### src/rtl/line_buffer_window_control.sv
// Window-position controller for a KxK line buffer fed by a row-major pixel stream.
// Strobes output_valid one cycle after each accepted pixel that completes a strided window.
module line_buffer_window_control #(
  parameter int IMG_W  = 6,
  parameter int IMG_H  = 6,
  parameter int K      = 3,
  parameter int STRIDE = 1,
  parameter int CNT_W  = 11
) (
  input  logic             clk,
  input  logic             rst,
  input  logic             sof,
  input  logic             eof,
  input  logic             input_valid,
  output logic             in_ready,
  output logic             output_valid,
  output logic [CNT_W-1:0] out_row,
  output logic [CNT_W-1:0] out_col,
  output logic             reset_all_cell,
  output logic             frame_done,
  output logic             err_eof,
  output logic [1:0]       state
);

  if (K < 2 || K > IMG_W || K > IMG_H || STRIDE < 1 || STRIDE > K ||
      IMG_W >= (1 << CNT_W) || IMG_H >= (1 << CNT_W)) begin : g_bad_params
    $error("line_buffer_window_control: illegal parameter combination");
  end

  typedef enum logic [1:0] {IDLE = 2'd0, FILL = 2'd1, RUN = 2'd2, CLEAR = 2'd3} state_t;

  localparam logic [CNT_W-1:0] LAST_C = CNT_W'(IMG_W - 1);
  localparam logic [CNT_W-1:0] LAST_R = CNT_W'(IMG_H - 1);
  localparam logic [CNT_W-1:0] KM1    = CNT_W'(K - 1);
  localparam logic [CNT_W-1:0] KM2    = CNT_W'(K - 2);
  localparam logic [CNT_W-1:0] SM1    = CNT_W'(STRIDE - 1);

  state_t st;

  // col/row: coordinate of the next pixel. cph/rph: offset modulo STRIDE past K-1,
  // wc/wr: window index that a hit at the current coordinate would produce.
  logic [CNT_W-1:0] col, row, cph, rph, wc, wr;
  logic [CNT_W-1:0] col_n, row_n, cph_n, rph_n, wc_n, wr_n;
  logic accept, adv, win, last;

  assign in_ready = (st != CLEAR);
  assign state    = st;
  assign accept   = input_valid && in_ready;
  assign adv      = accept && ((st == FILL) || (st == RUN) || ((st == IDLE) && sof));
  assign win      = (col >= KM1) && (row >= KM1) && (cph == '0) && (rph == '0);
  assign last     = (col == LAST_C) && (row == LAST_R);

  always_comb begin
    col_n = col;
    row_n = row;
    cph_n = cph;
    rph_n = rph;
    wc_n  = wc;
    wr_n  = wr;
    if (col == LAST_C) begin
      col_n = '0;
      cph_n = '0;
      wc_n  = '0;
      row_n = (row == LAST_R) ? '0 : row + 1'b1;
      if (row < KM1) begin
        rph_n = '0;
        wr_n  = '0;
      end else if (rph == SM1) begin
        rph_n = '0;
        wr_n  = wr + 1'b1;
      end else begin
        rph_n = rph + 1'b1;
      end
    end else begin
      col_n = col + 1'b1;
      if (col < KM1) begin
        cph_n = '0;
        wc_n  = '0;
      end else if (cph == SM1) begin
        cph_n = '0;
        wc_n  = wc + 1'b1;
      end else begin
        cph_n = cph + 1'b1;
      end
    end
  end

  always_ff @(posedge clk or posedge rst) begin
    if (rst) begin
      st             <= IDLE;
      col            <= '0;
      row            <= '0;
      cph            <= '0;
      rph            <= '0;
      wc             <= '0;
      wr             <= '0;
      output_valid   <= 1'b0;
      out_row        <= '0;
      out_col        <= '0;
      reset_all_cell <= 1'b0;
      frame_done     <= 1'b0;
      err_eof        <= 1'b0;
    end else begin
      output_valid   <= 1'b0;
      reset_all_cell <= 1'b0;
      frame_done     <= 1'b0;
      err_eof        <= 1'b0;

      if (st == CLEAR) begin
        col <= '0;
        row <= '0;
        cph <= '0;
        rph <= '0;
        wc  <= '0;
        wr  <= '0;
      end else if (adv) begin
        col <= col_n;
        row <= row_n;
        cph <= cph_n;
        rph <= rph_n;
        wc  <= wc_n;
        wr  <= wr_n;
      end

      unique case (st)
        IDLE: begin
          if (adv) begin
            // A one-pixel frame is an early eof like any other.
            if (eof) begin
              st             <= CLEAR;
              err_eof        <= 1'b1;
              reset_all_cell <= 1'b1;
              frame_done     <= 1'b1;
            end else begin
              st <= FILL;
            end
          end
        end
        FILL, RUN: begin
          if (adv) begin
            if (win) begin
              output_valid <= 1'b1;
              out_row      <= wr;
              out_col      <= wc;
            end
            if (last || eof) begin
              st             <= CLEAR;
              err_eof        <= !(last && eof);
              reset_all_cell <= 1'b1;
              frame_done     <= 1'b1;
            end else if ((st == FILL) && (row == KM2) && (col == LAST_C)) begin
              st <= RUN;
            end
          end
        end
        CLEAR: st <= IDLE;
      endcase
    end
  end

endmodule

### config.mk
export PLATFORM = ihp-sg13g2
export DESIGN_NAME = line_buffer_window_control
export DESIGN_NICKNAME = d
export VERILOG_FILES = /design/src/rtl/line_buffer_window_control.sv
export SDC_FILE = /design/constraint.sdc
export NUM_CORES = 1
export LEC_CHECK = 0
export BUFFER_PORTS_ARGS = -buffer_cell sg13g2_buf_2
export CAP_MARGIN = 20
export CORE_ASPECT_RATIO = 1.4
export CORE_MARGIN = 22
export CORE_UTILIZATION = 45
export DETAILED_ROUTE_END_ITERATION = 8
export PLACE_DENSITY = 0.7
export SKIP_CTS_REPAIR_TIMING = 1
export SYNTH_ARGS = -nofsm -noshare
export SYNTH_HDL_FRONTEND = slang
export SYNTH_SLANG_ARGS = --single-unit
### constraint.sdc
create_clock -name clk -period 5.8 [get_ports clk]
set_clock_uncertainty 0.1 [all_clocks]
set_input_delay 0.58 -clock clk [delete_from_list [all_inputs] [get_ports clk]]
set_output_delay 0.58 -clock clk [all_outputs]
set_load 0.02 [all_outputs]
### ihp-sg13g2_excerpts/config.mk
# Some lines of ihp-sg13g2/config.mk
# A value set with ?= is a default, which the design's own settings replace.
export DONT_USE_CELLS += \
sg13g2_lgcp_1 \
sg13g2_sighold \
sg13g2_slgcp_1 \
sg13g2_dfrbp_2
export IO_PLACER_V ?= Metal2
export IO_PLACER_H ?= Metal3
export CORE_MARGIN ?= 17.5
export PLACE_DENSITY ?= 0.65
export MIN_ROUTING_LAYER    ?= Metal2
export MAX_ROUTING_LAYER    ?= Metal5
### ihp-sg13g2_excerpts/tech.lef
# Some lines of ihp-sg13g2/lef/sg13g2_tech.lef
LAYER Metal2
  TYPE ROUTING ;
  DIRECTION VERTICAL ;
  PITCH 0.48 ;
  WIDTH 0.20 ;
END Metal2
LAYER Metal3
  TYPE ROUTING ;
  DIRECTION HORIZONTAL ;
  PITCH 0.42 ;
  WIDTH 0.20 ;
END Metal3
LAYER Metal4
  TYPE ROUTING ;
  DIRECTION VERTICAL ;
  PITCH 0.48 ;
  WIDTH 0.20 ;
END Metal4
LAYER Metal5
  TYPE ROUTING ;
  DIRECTION HORIZONTAL ;
  PITCH 0.42 ;
  WIDTH 0.20 ;
END Metal5
# Some lines of ihp-sg13g2/lef/sg13g2_stdcell.lef
SITE CoreSite
  CLASS CORE ;
  SIZE 0.48 BY 3.78 ;
END CoreSite
### ihp-sg13g2_excerpts/setRC.tcl
# Some lines of ihp-sg13g2/setRC.tcl
# Resistance in kohm and capacitance in pF, per um of wire. Final timing uses extracted values instead.
set_layer_rc -layer Metal2 -resistance 2.53519E-03 -capacitance 1.69121E-04
set_layer_rc -layer Metal3 -resistance 1.54329E-03 -capacitance 1.82832E-04
set_layer_rc -layer Metal4 -resistance 6.31424E-04 -capacitance 1.66454E-04
set_layer_rc -layer Metal5 -resistance 6.84051E-04 -capacitance 8.57431E-05
set_wire_rc -signal -resistance 2.07259E-03 -capacitance 1.73072E-04
set_wire_rc -clock -resistance 2.48603E-03 -capacitance 1.44812E-04
### ihp-sg13g2_excerpts/cells.lib
/* Parts of the Liberty data used for synthesis and timing (excerpt, values as in the source). It
   holds, for a selection of cell families, the type with the most total area after synthesis of run
   1. It also covers part of the worst setup path after layout of run 1. Delay tables are given for
   some arcs of that path. Where several tables fit an arc's edges, the slowest sets its delay;
   tables that set no delay on this path are left out. Other cells, attributes and tables are
   omitted. */
/* ihp-sg13g2/lib/sg13g2_stdcell_typ_1p20V_25C.lib */
library (sg13g2_stdcell_typ_1p20V_25C) {
  delay_model : table_lookup;
  capacitive_load_unit (1,pf);
  leakage_power_unit : "1pW";
  time_unit : "1ns";
  voltage_unit : "1V";
  nom_temperature : 25;
  nom_voltage : 1.2;
  operating_conditions (sg13g2_stdcell_typ_1p20V_25C) {
    process : 1;
    temperature : 25;
    voltage : 1.2;
  }
  lu_table_template (TIMING_DELAY_7x7ds1) {
    variable_1 : input_net_transition;
    variable_2 : total_output_net_capacitance;
  }
  cell (sg13g2_dfrbpq_1) {
    area : 48.9888;
    cell_leakage_power : 510.516;
    pin (Q) {
      direction : "output";
      function : "IQ";
    }
    pin (CLK) {
      direction : "input";
      capacitance : 0.00276968;
      rise_capacitance : 0.00296935;
      fall_capacitance : 0.00253673;
    }
    pin (D) {
      direction : "input";
      capacitance : 0.00141962;
      rise_capacitance : 0.00140953;
      fall_capacitance : 0.00142972;
    }
    pin (RESET_B) {
      direction : "input";
      capacitance : 0.00508666;
      rise_capacitance : 0.00509659;
      fall_capacitance : 0.00507838;
    }
    ff (IQ,IQN) {
      clear : "RESET_B'";
      clocked_on : "CLK";
      next_state : "D";
    }
  }
  cell (sg13g2_mux2_1) {
    area : 18.144;
    pin (X) {
      direction : "output";
      function : "(!S*A0)+(S*A1)";
      timing () {
        related_pin : "S";
        timing_sense : negative_unate;
        timing_type : combinational;
        when : "(A0 * !A1)";
        cell_fall (TIMING_DELAY_7x7ds1) {
          index_1 ("0.0186, 0.0966, 0.174, 0.3294, 0.6408, 1.263, 2.5074");
          index_2 ("0.001, 0.0234, 0.039, 0.0648, 0.108, 0.18, 0.3");
          values ( \
            "0.138607, 0.204684, 0.240811, 0.299048, 0.395457, 0.555442, 0.821987", \
            "0.171992, 0.237997, 0.274246, 0.332492, 0.428918, 0.58914, 0.855724", \
            "0.193266, 0.259153, 0.295551, 0.353757, 0.450214, 0.610351, 0.876965", \
            "0.223782, 0.289763, 0.326061, 0.384371, 0.480781, 0.640974, 0.90745", \
            "0.268417, 0.334422, 0.370815, 0.429111, 0.525507, 0.685743, 0.952196", \
            "0.330238, 0.396961, 0.433315, 0.491585, 0.588106, 0.748273, 1.01484", \
            "0.412935, 0.481315, 0.517845, 0.576458, 0.672935, 0.833431, 1.0999" \
          );
        }
      }
    }
    pin (A0) {
      direction : "input";
      capacitance : 0.00278055;
      rise_capacitance : 0.00282301;
      fall_capacitance : 0.00273808;
    }
    pin (A1) {
      direction : "input";
      capacitance : 0.00288461;
      rise_capacitance : 0.0029269;
      fall_capacitance : 0.00284232;
    }
    pin (S) {
      direction : "input";
      capacitance : 0.00505031;
      rise_capacitance : 0.00509659;
      fall_capacitance : 0.00500403;
    }
  }
  cell (sg13g2_nand2_1) {
    area : 7.2576;
    cell_leakage_power : 81.2456;
    pin (Y) {
      direction : "output";
      function : "!(A*B)";
    }
    pin (A) {
      direction : "input";
      capacitance : 0.00288593;
      rise_capacitance : 0.00292764;
      fall_capacitance : 0.00284422;
    }
    pin (B) {
      direction : "input";
      capacitance : 0.00297812;
      rise_capacitance : 0.00309603;
      fall_capacitance : 0.0028602;
    }
  }
  cell (sg13g2_nand4_1) {
    area : 10.8864;
    pin (Y) {
      direction : "output";
      function : "!(A*B*C*D)";
      timing () {
        related_pin : "C";
        timing_sense : negative_unate;
        timing_type : combinational;
        cell_fall (TIMING_DELAY_7x7ds1) {
          index_1 ("0.0186, 0.0966, 0.174, 0.3294, 0.6408, 1.263, 2.5074");
          index_2 ("0.001, 0.0234, 0.039, 0.0648, 0.108, 0.18, 0.3");
          values ( \
            "0.0791897, 0.257114, 0.379621, 0.581898, 0.920276, 1.48483, 2.42468", \
            "0.10484, 0.287102, 0.410026, 0.612881, 0.951772, 1.51633, 2.45636", \
            "0.122763, 0.31317, 0.436788, 0.639716, 0.978718, 1.5433, 2.48382", \
            "0.149237, 0.359991, 0.487556, 0.692292, 1.03187, 1.59691, 2.53813", \
            "0.184844, 0.43981, 0.57861, 0.793643, 1.13878, 1.70466, 2.64554", \
            "0.231357, 0.56474, 0.728882, 0.968928, 1.3381, 1.91894, 2.86522", \
            "0.305536, 0.750595, 0.96008, 1.24848, 1.67121, 2.30329, 3.28792" \
          );
        }
      }
    }
    pin (A) {
      direction : "input";
      capacitance : 0.00287103;
      rise_capacitance : 0.00290247;
      fall_capacitance : 0.00283958;
    }
    pin (B) {
      direction : "input";
      capacitance : 0.00301034;
      rise_capacitance : 0.00310698;
      fall_capacitance : 0.00291369;
    }
    pin (C) {
      direction : "input";
      capacitance : 0.00302907;
      rise_capacitance : 0.00313842;
      fall_capacitance : 0.00291972;
    }
    pin (D) {
      direction : "input";
      capacitance : 0.00299934;
      rise_capacitance : 0.00312127;
      fall_capacitance : 0.00287742;
    }
  }
  cell (sg13g2_o21ai_1) {
    area : 9.072;
    cell_leakage_power : 126.64;
    pin (Y) {
      direction : "output";
      function : "!((A1+A2)*B1)";
    }
    pin (A1) {
      direction : "input";
      capacitance : 0.00337155;
      rise_capacitance : 0.00346418;
      fall_capacitance : 0.00327892;
    }
    pin (A2) {
      direction : "input";
      capacitance : 0.0033406;
      rise_capacitance : 0.00352754;
      fall_capacitance : 0.00315366;
    }
    pin (B1) {
      direction : "input";
      capacitance : 0.00320963;
      rise_capacitance : 0.00329962;
      fall_capacitance : 0.00311964;
    }
  }
  cell (sg13g2_or2_1) {
    area : 9.072;
    pin (X) {
      direction : "output";
      function : "(A+B)";
      timing () {
        related_pin : "A";
        timing_sense : positive_unate;
        timing_type : combinational;
        cell_rise (TIMING_DELAY_7x7ds1) {
          index_1 ("0.0186, 0.0966, 0.174, 0.3294, 0.6408, 1.263, 2.5074");
          index_2 ("0.001, 0.0234, 0.039, 0.0648, 0.108, 0.18, 0.3");
          values ( \
            "0.0563667, 0.122341, 0.165774, 0.237463, 0.357008, 0.555979, 0.887581", \
            "0.0935304, 0.160028, 0.203514, 0.275138, 0.394738, 0.594669, 0.925671", \
            "0.117497, 0.184864, 0.228309, 0.299867, 0.419418, 0.618627, 0.95038", \
            "0.152188, 0.221451, 0.264793, 0.336617, 0.45612, 0.655116, 0.987167", \
            "0.198737, 0.275622, 0.318411, 0.389313, 0.508599, 0.707384, 1.03908", \
            "0.261431, 0.350174, 0.393657, 0.464476, 0.583084, 0.781821, 1.1128", \
            "0.339497, 0.449747, 0.495955, 0.566761, 0.686559, 0.884863, 1.21571" \
          );
        }
      }
    }
    pin (A) {
      direction : "input";
      capacitance : 0.00246875;
      rise_capacitance : 0.0024593;
      fall_capacitance : 0.00247819;
    }
    pin (B) {
      direction : "input";
      capacitance : 0.00229712;
      rise_capacitance : 0.00234896;
      fall_capacitance : 0.00224527;
    }
  }
}
Cells and area after synthesis of run 1, for the excerpt's cell types
- cells by type (cell type ; number ; total area (µm²)):
    dfrbpq_1 ; 93 ; 4556.0
    o21ai_1 ; 79 ; 716.7
    nand2_1 ; 51 ; 370.1
    mux2_1 ; 20 ; 362.9
    nand4_1 ; 22 ; 239.5
    or2_1 ; 4 ; 36.3
    other types (32) ; 255 ; 2706.9
    all cells ; 524 ; 8988.3

Slew, load and delay along the final worst setup path of run 1
Loads are pin plus wire capacitance. Wire resistance can move a delay away from a plain table lookup.
- path kind: register -> register
- launch clock arrival: 0.2968 ns
- arc by arc (cell type ; timing arc ; transitions ; input wire delay (ns) ; input slew (ns) ; fanout ; load capacitance (pF) ; arc delay (ns)):
    dfrbpq_1 ; CLK->Q ; rise->fall ; 0.0000 ; 0.0282 ; 5 ; 0.0240 ; 0.2149
    nor3_1 ; C->Y ; fall->rise ; 0.0003 ; 0.0794 ; 3 ; 0.0152 ; 0.2034
    nand4_1 ; C->Y ; rise->fall ; 0.0002 ; 0.2219 ; 6 ; 0.0352 ; 0.4221
    o21ai_1 ; B1->Y ; fall->rise ; 0.0004 ; 0.4096 ; 2 ; 0.0080 ; 0.1414
    or2_1 ; A->X ; rise->rise ; 0.0000 ; 0.1196 ; 5 ; 0.0332 ; 0.1942
    buf_1 ; A->X ; rise->rise ; 0.0010 ; 0.1407 ; 8 ; 0.0468 ; 0.2266
    buf_1 ; A->X ; rise->rise ; 0.0008 ; 0.1958 ; 8 ; 0.0423 ; 0.2278
    mux2_1 ; S->X ; rise->fall ; 0.0002 ; 0.1779 ; 1 ; 0.0038 ; 0.2021
- arrival: 2.1324 ns
- data required time: 5.8811 ns
- slack: 3.7488 ns

==> impl_metrics.json, run 1 <==
{
  "grtUsageTotal_pct": 6.06,
  "post-dp-hpwl_mm": 11.4,
  "netlist_area_sq_mm": 0.00899,
  "fp-row-count": 44,
  "setup.worst_path.class": "reg -> reg",
  "cp_common_cell": "buf_1",
  "syn_nets": 529,
  "synth_cells": 524,
  "ys_types": 38,
  "clkTransAtPathRegs_ns": 0.03,
  "critPathLaunchType": "flop",
  "power_density_mw_per_mm2": 196,
  "hp-class": "reg -> reg",
  "dr.pass1.iters": 4,
  "drt-wirelength-per-cell_um": 26.0,
  "initial_utilization_pct": 45.4,
  "worst_pin_slew_ns": 0.474,
  "hold_viol_final": 0,
  "fin_area_sq_mm": 0.00976,
  "insertion_delay_ns": 0.30,
  "cts.sinks": 93,
  "synth-seq-area-share_pct": 50.7,
  "cts-root-buf": "buf_8",
  "setup_viol": 0,
  "clock_path_buffers": 2,
  "failed_checks": "max-fanout violations",
  "routed_wl_mm": 14.9,
  "min_period_ns": 2.05,
  "grt_max_degree": 17,
  "max_stage_delay_ns": 0.42,
  "end_kind": "flop",
  "io_pins": 34,
  "port_buffers": 33,
  "ys_warn_count": 1,
  "synthFlopType": "dfrbpq_1",
  "grt_pass1_wl_mm": 23.9,
  "crit_path_top_delay_cell": "nand4_1",
  "cap_viol_max_count": 0,
  "die_h_um": 211,
  "fanout_violations": 1,
  "crit_required_ns": 5.88,
  "syn_area_per_cell_sq_um": 17.2,
  "ir_drop_mv": 3.32,
  "fmax_mhz": 488,
  "nNetsFinal": 578,
  "power.leakage_uw": 0.684,
  "ant_nets": 0,
  "tap_cells": 0,
  "ys_seq_elements": 93,
  "die_area_sq_mm": 0.0345,
  "place_area_sq_mm": 0.00899,
  "slew_headroom_pct": 81.1,
  "numCtsBuffers": 17,
  "core_sq_mm": 0.0198,
  "die-width_um": 163,
  "overflow": 0,
  "status": "complete, but fails checks",
  "first_global_vias": 3731,
  "rsz0062_at_grt": "no",
  "n_antenna_cell": 0,
  "path_max_fanout": 8,
  "via_per_inst": 6.69,
  "crit_arrival_ns": 2.13,
  "setup_tns_ns": 0,
  "slew_viol_final": 0,
  "syn_to_final_growth_pct": 8.58,
  "drive_above_1_share_pct": 10.8,
  "grt_antenna_before_repair": 0,
  "vias": 3841,
  "place.gp.congestion": 0.473,
  "crit_chain": "nor3_1 > nand4_1 > o21ai_1 > or2_1 > buf_1 > buf_1 > mux2_1",
  "tritoncts": "built",
  "h-tree-depth": 4,
  "drc": 0,
  "post-route-period-util_pct": 35.4,
  "drtIter0Drc": 223
}
kinds of logic after synthesis:
kind of cell    Yosys count  synth area share (%)
xor+xnor                 22                  3.55
flops                    93                  50.7
buf+inv                  63                  7.77
compound gates          115                  12.1
mux                      20                  4.04
simple gates            211                  21.8
power by group:
part	switching (uW)	internal, uW
combinational	236	108
clock	189	414
sequential	30.8	931
total	455	1450
critical path: cells and delay by family (launching register included):
family | cells | cell delay (ns)
muxes | 1 | 0.20
buffers and inverters | 2 | 0.46
and+or+nand+nor | 3 | 0.81
DFF | 1 | 0.21
AOI/OAI and AO/OA | 1 | 0.14
cell usage after synthesis, types with 3 or more instances:
cell type	instances	area (sq um)
xor2_1	17	247
nand3b_1	3	38.1
nand3_1	29	263
buf_4	11	160
and4_1	4	58.1
a21o_1	7	88.9
nand4_1	22	240
nand2b_1	8	72.6
inv_1	17	92.5
buf_2	13	118
nor4_2	5	109
o21ai_1	79	717
a21oi_1	22	200
a22oi_1	5	54.2
buf_8	8	189
or2_1	4	36.3
buf_1	12	87.1
nor2_1	35	254
nor3_1	12	109
and3_1	7	88.9
nand2_1	51	370
dfrbpq_1	93	4560
nor2b_1	7	63.5
xnor2_1	5	72.6
nor4_1	3	32.7
and2_1	14	127
mux2_1	20	363
layer usage:
| layer | vias up | wire (um) | track usage (%) |
|---|---|---|---|
| Metal1 | 1990 | - | - |
| Metal3 | 109 | 5640 | 8.05 |
| Metal2 | 1742 | 8550 | 17.1 |
| Metal4 | 0 | 713 | 0.0653 |
| Metal5 | - | 0 | 0 |
per-stage QoR:
step / hold WS [ns] / instances / worst slack (ns) / power (uW) / utilization, %
final: 0.190 / 574 / 3.75 / 1910 / 49.3
after detailed placement: 0.183 / 554 / 3.63 / 1310 / 45.4
after global placement: 0.173 / 554 / 3.70 / 1300 / 45.4
after floorplan: 0.177 / 524 / 3.31 / 1260 / -
after CTS: 0.191 / 574 / 3.74 / 1920 / 49.3
after global routing: 0.208 / 574 / 3.56 / 1980 / 49.3
path summary, 6_finish.rpt:
check	startpoint	endpoint	slack, ns	depth (start not counted)
min	out_col[9]	out_col[9]	0.19	2
min reg2reg	out_col[9]	out_col[9]	0.19	2
max in group asynchronous	rst	rph[5]	4.25	6
max	row[5]	out_row[1]	3.75	7
min in group asynchronous	rst	out_col[2]	0.48	2
max reg2reg	row[5]	out_row[1]	3.75	7
state kept, by name, summed over array words and instances, names as in the netlist:
name          cells
output_valid      1
cph              11
rph              11
err_eof           1
col              11
out_row          11
state             2
wc               11
wr               11
out_col          11
row              11
frame_done        1
cell type report:
class                      count  area [sq um]
clock inverter                 3          16.3
fill                        1132         10000
inverter                      18          99.8
multi-input combinational    368          3730
sequential                    93          4560
clock buffer                  17           749
timing repair buffer          75           604
layout by cell type (no fill, tap or decap), drive strengths merged:
cell type | netlist | layout
dfrbpq | 93 | 93
buf | 45 | 92
o21ai | 79 | 79
nand2 | 51 | 51
nor2 | 35 | 35
nand3 | 29 | 29
a21oi | 23 | 23
nand4 | 22 | 22
inv | 18 | 21
mux2 | 20 | 20
xor2 | 17 | 17
and2 | 14 | 14
nor3 | 13 | 13
nand2b | 9 | 9
and3 | 8 | 8
nor4 | 8 | 8
a21o | 7 | 7
nor2b | 7 | 7
xnor2 | 5 | 5
a22oi | 5 | 5
or2 | 4 | 4
and4 | 4 | 4
nand3b | 3 | 3
or4 | 2 | 2
or3 | 2 | 2
a221oi | 1 | 1
(Power assumes the default switching activity.)
==> run 2: changes to the inputs <==
--- a/config.mk
+++ b/config.mk
@@ -11,7 +11,7 @@
 export CORE_MARGIN = 22
 export CORE_UTILIZATION = 45
 export DETAILED_ROUTE_END_ITERATION = 8
-export PLACE_DENSITY = 0.7
+export PLACE_DENSITY = 0.72
 export SKIP_CTS_REPAIR_TIMING = 1
 export SYNTH_ARGS = -nofsm -noshare
 export SYNTH_HDL_FRONTEND = slang
==> constraint.sdc (replaced) <==
create_clock -name clk -period 1.8 [get_ports clk]
set_clock_uncertainty 0.1 [all_clocks]
set_input_delay 0.18 -clock clk [delete_from_list [all_inputs] [get_ports clk]]
set_output_delay 0.18 -clock clk [all_outputs]
set_load 0.02 [all_outputs]
==> impl_metrics.json, run 2 (synthesis results as in run 1) <==
{
  "cap_viol_max_count": 0,
  "tap_cells": 0,
  "io_pins": 34,
  "core_sq_mm": 0.0198,
  "critPathLaunchType": "input port",
  "initial_utilization_pct": 45.4,
  "drtIter0Drc": 231,
  "end_kind": "flop",
  "insertion_delay_ns": 0.30,
  "drc": 0,
  "ir_drop_mv": 10.0,
  "slew_headroom_pct": 86.4,
  "grt_pass1_wl_mm": 24.0,
  "path_max_fanout": 8,
  "cts-root-buf": "buf_8",
  "die_h_um": 211,
  "timing.reg2reg.setup_slack_ns": 0.14,
  "grtUsageTotal_pct": 6.05,
  "die-width_um": 163,
  "port_buffers": 33,
  "hp-class": "in -> async",
  "setup_tns_ns": 0,
  "power_density_mw_per_mm2": 628,
  "metal4_length_um": 692,
  "cts.sinks": 93,
  "overflow": 0,
  "min_period_ns": 1.68,
  "dr.pass1.iters": 4,
  "grt_antenna_before_repair": 0,
  "fanout_violations": 1,
  "first_global_vias": 3846,
  "r2r-end": "cph[2]",
  "failed_checks": "max-fanout violations",
  "post-route-period-util_pct": 93.4,
  "grt_max_degree": 17,
  "hold_slack_ns": 0.0510,
  "layout_common_cells": "dfrbpq_1 (93), o21ai_1 (79), buf_1 (53)",
  "slew_viol_final": 0,
  "hold_viol_final": 0,
  "nNetsFinal": 593,
  "rr_worst_depth": 8,
  "die_area_sq_mm": 0.0345,
  "setup.worst_path.class": "in -> reg",
  "fill_cells": 1095,
  "fin_area_sq_mm": 0.00989,
  "place_area_sq_mm": 0.00911,
  "fp-row-count": 44,
  "drive_above_1_share_pct": 11.4,
  "syn_to_final_growth_pct": 10.1,
  "mostFrequentLayoutCell": "dfrbpq_1",
  "via_per_inst": 6.71,
  "crit_arrival_ns": 1.74,
  "fmax_mhz": 595,
  "crit_required_ns": 1.86,
  "routed_wl_mm": 15.0,
  "ant_nets": 0,
  "n_antenna_cell": 0,
  "dr_wl_metal3_mm": 5.66,
  "timing.rr.start": "col[8]",
  "setup_viol": 0,
  "drt-wirelength-per-cell_um": 25.5,
  "post-dp-hpwl_mm": 11.5,
  "rsz0062_at_grt": "no",
  "tritoncts": "built",
  "place.gp.congestion": 0.484,
  "clock_path_buffers": 2,
  "numCtsBuffers": 17,
  "wl_metal2_mm": 8.64,
  "clkTransAtPathRegs_ns": 0.03,
  "vias": 3950,
  "h-tree-depth": 4,
  "worst_pin_slew_ns": 0.341,
  "power.leakage_uw": 0.683,
  "status": "complete, but fails checks"
}
[run 2: cell types whose count changed in the layout (fill, tap and decap cells not counted)]
cell	delta
buf_4	+1
inv_1	-1
or2_1	-1
buf_1	+11
buf_2	+2
or2_2	+1
inv_2	+1
dlygate4sd3_1	+1
[run 2: layer usage]
metal	track usage [%]	share of wire [%]
Metal2	16.9	58
Metal3	8.06	38
Metal4	0.300	4.6
Metal5	0	0.15
[run 2: cell type report]
class / instances / area (sq um) / share of cell area, %
sequential: 93 / 4560 / 46.1
multi-input combinational: 368 / 3740 / 37.8
clock buffer: 17 / 749 / 7.58
timing repair buffer: 90 / 733 / 7.41
inverter: 18 / 102 / 1.03
clock inverter: 3 / 16.3 / 0.165
[run 2: power breakdown]
| group | internal (uW) | total (uW) | switching [uW] |
|---|---|---|---|
| combinational | 377 | 1170 | 790 |
| clock | 1330 | 1940 | 602 |
| sequential | 3000 | 3110 | 103 |
[run 2: how the worst max path moves through the flow]
stage	startpoint	end	slack, ns	cells after the start
2_1_floorplan	cph[0]	wc[10]	0.32	9
3_3_place_gp	cph[2]	out_row[1]	0.19	6
3_5_place_dp	cph[2]	out_row[0]	0.15	6
4_1_cts	cph[2]	out_row[0]	0.13	6
5_1_grt	input_valid	rph[5]	0.002	8
6_report	input_valid	rph[5]	0.12	8
[run 2: critical path, cell delays in order]
cell	delay, ns
dlygate4sd3_1	0.35
buf_2	0.12
o21ai_1	0.19
and2_1	0.19
nor2_1	0.20
and3_1	0.29
nand2_1	0.10
o21ai_1	0.10
[run 2: stage by stage]
stage | setup WS, ns | utilization [%] | power (uW) | cells
final | 0.119 | 50.0 | 6210 | 589
after global routing | 0.00211 | 50.0 | 6440 | 589
after CTS | 0.133 | 49.9 | 6220 | 588
after detailed placement | 0.149 | 46.0 | 4280 | 568
after global placement | 0.193 | 46.0 | 4250 | 568
after floorplan | 0.324 | - | 4050 | 524
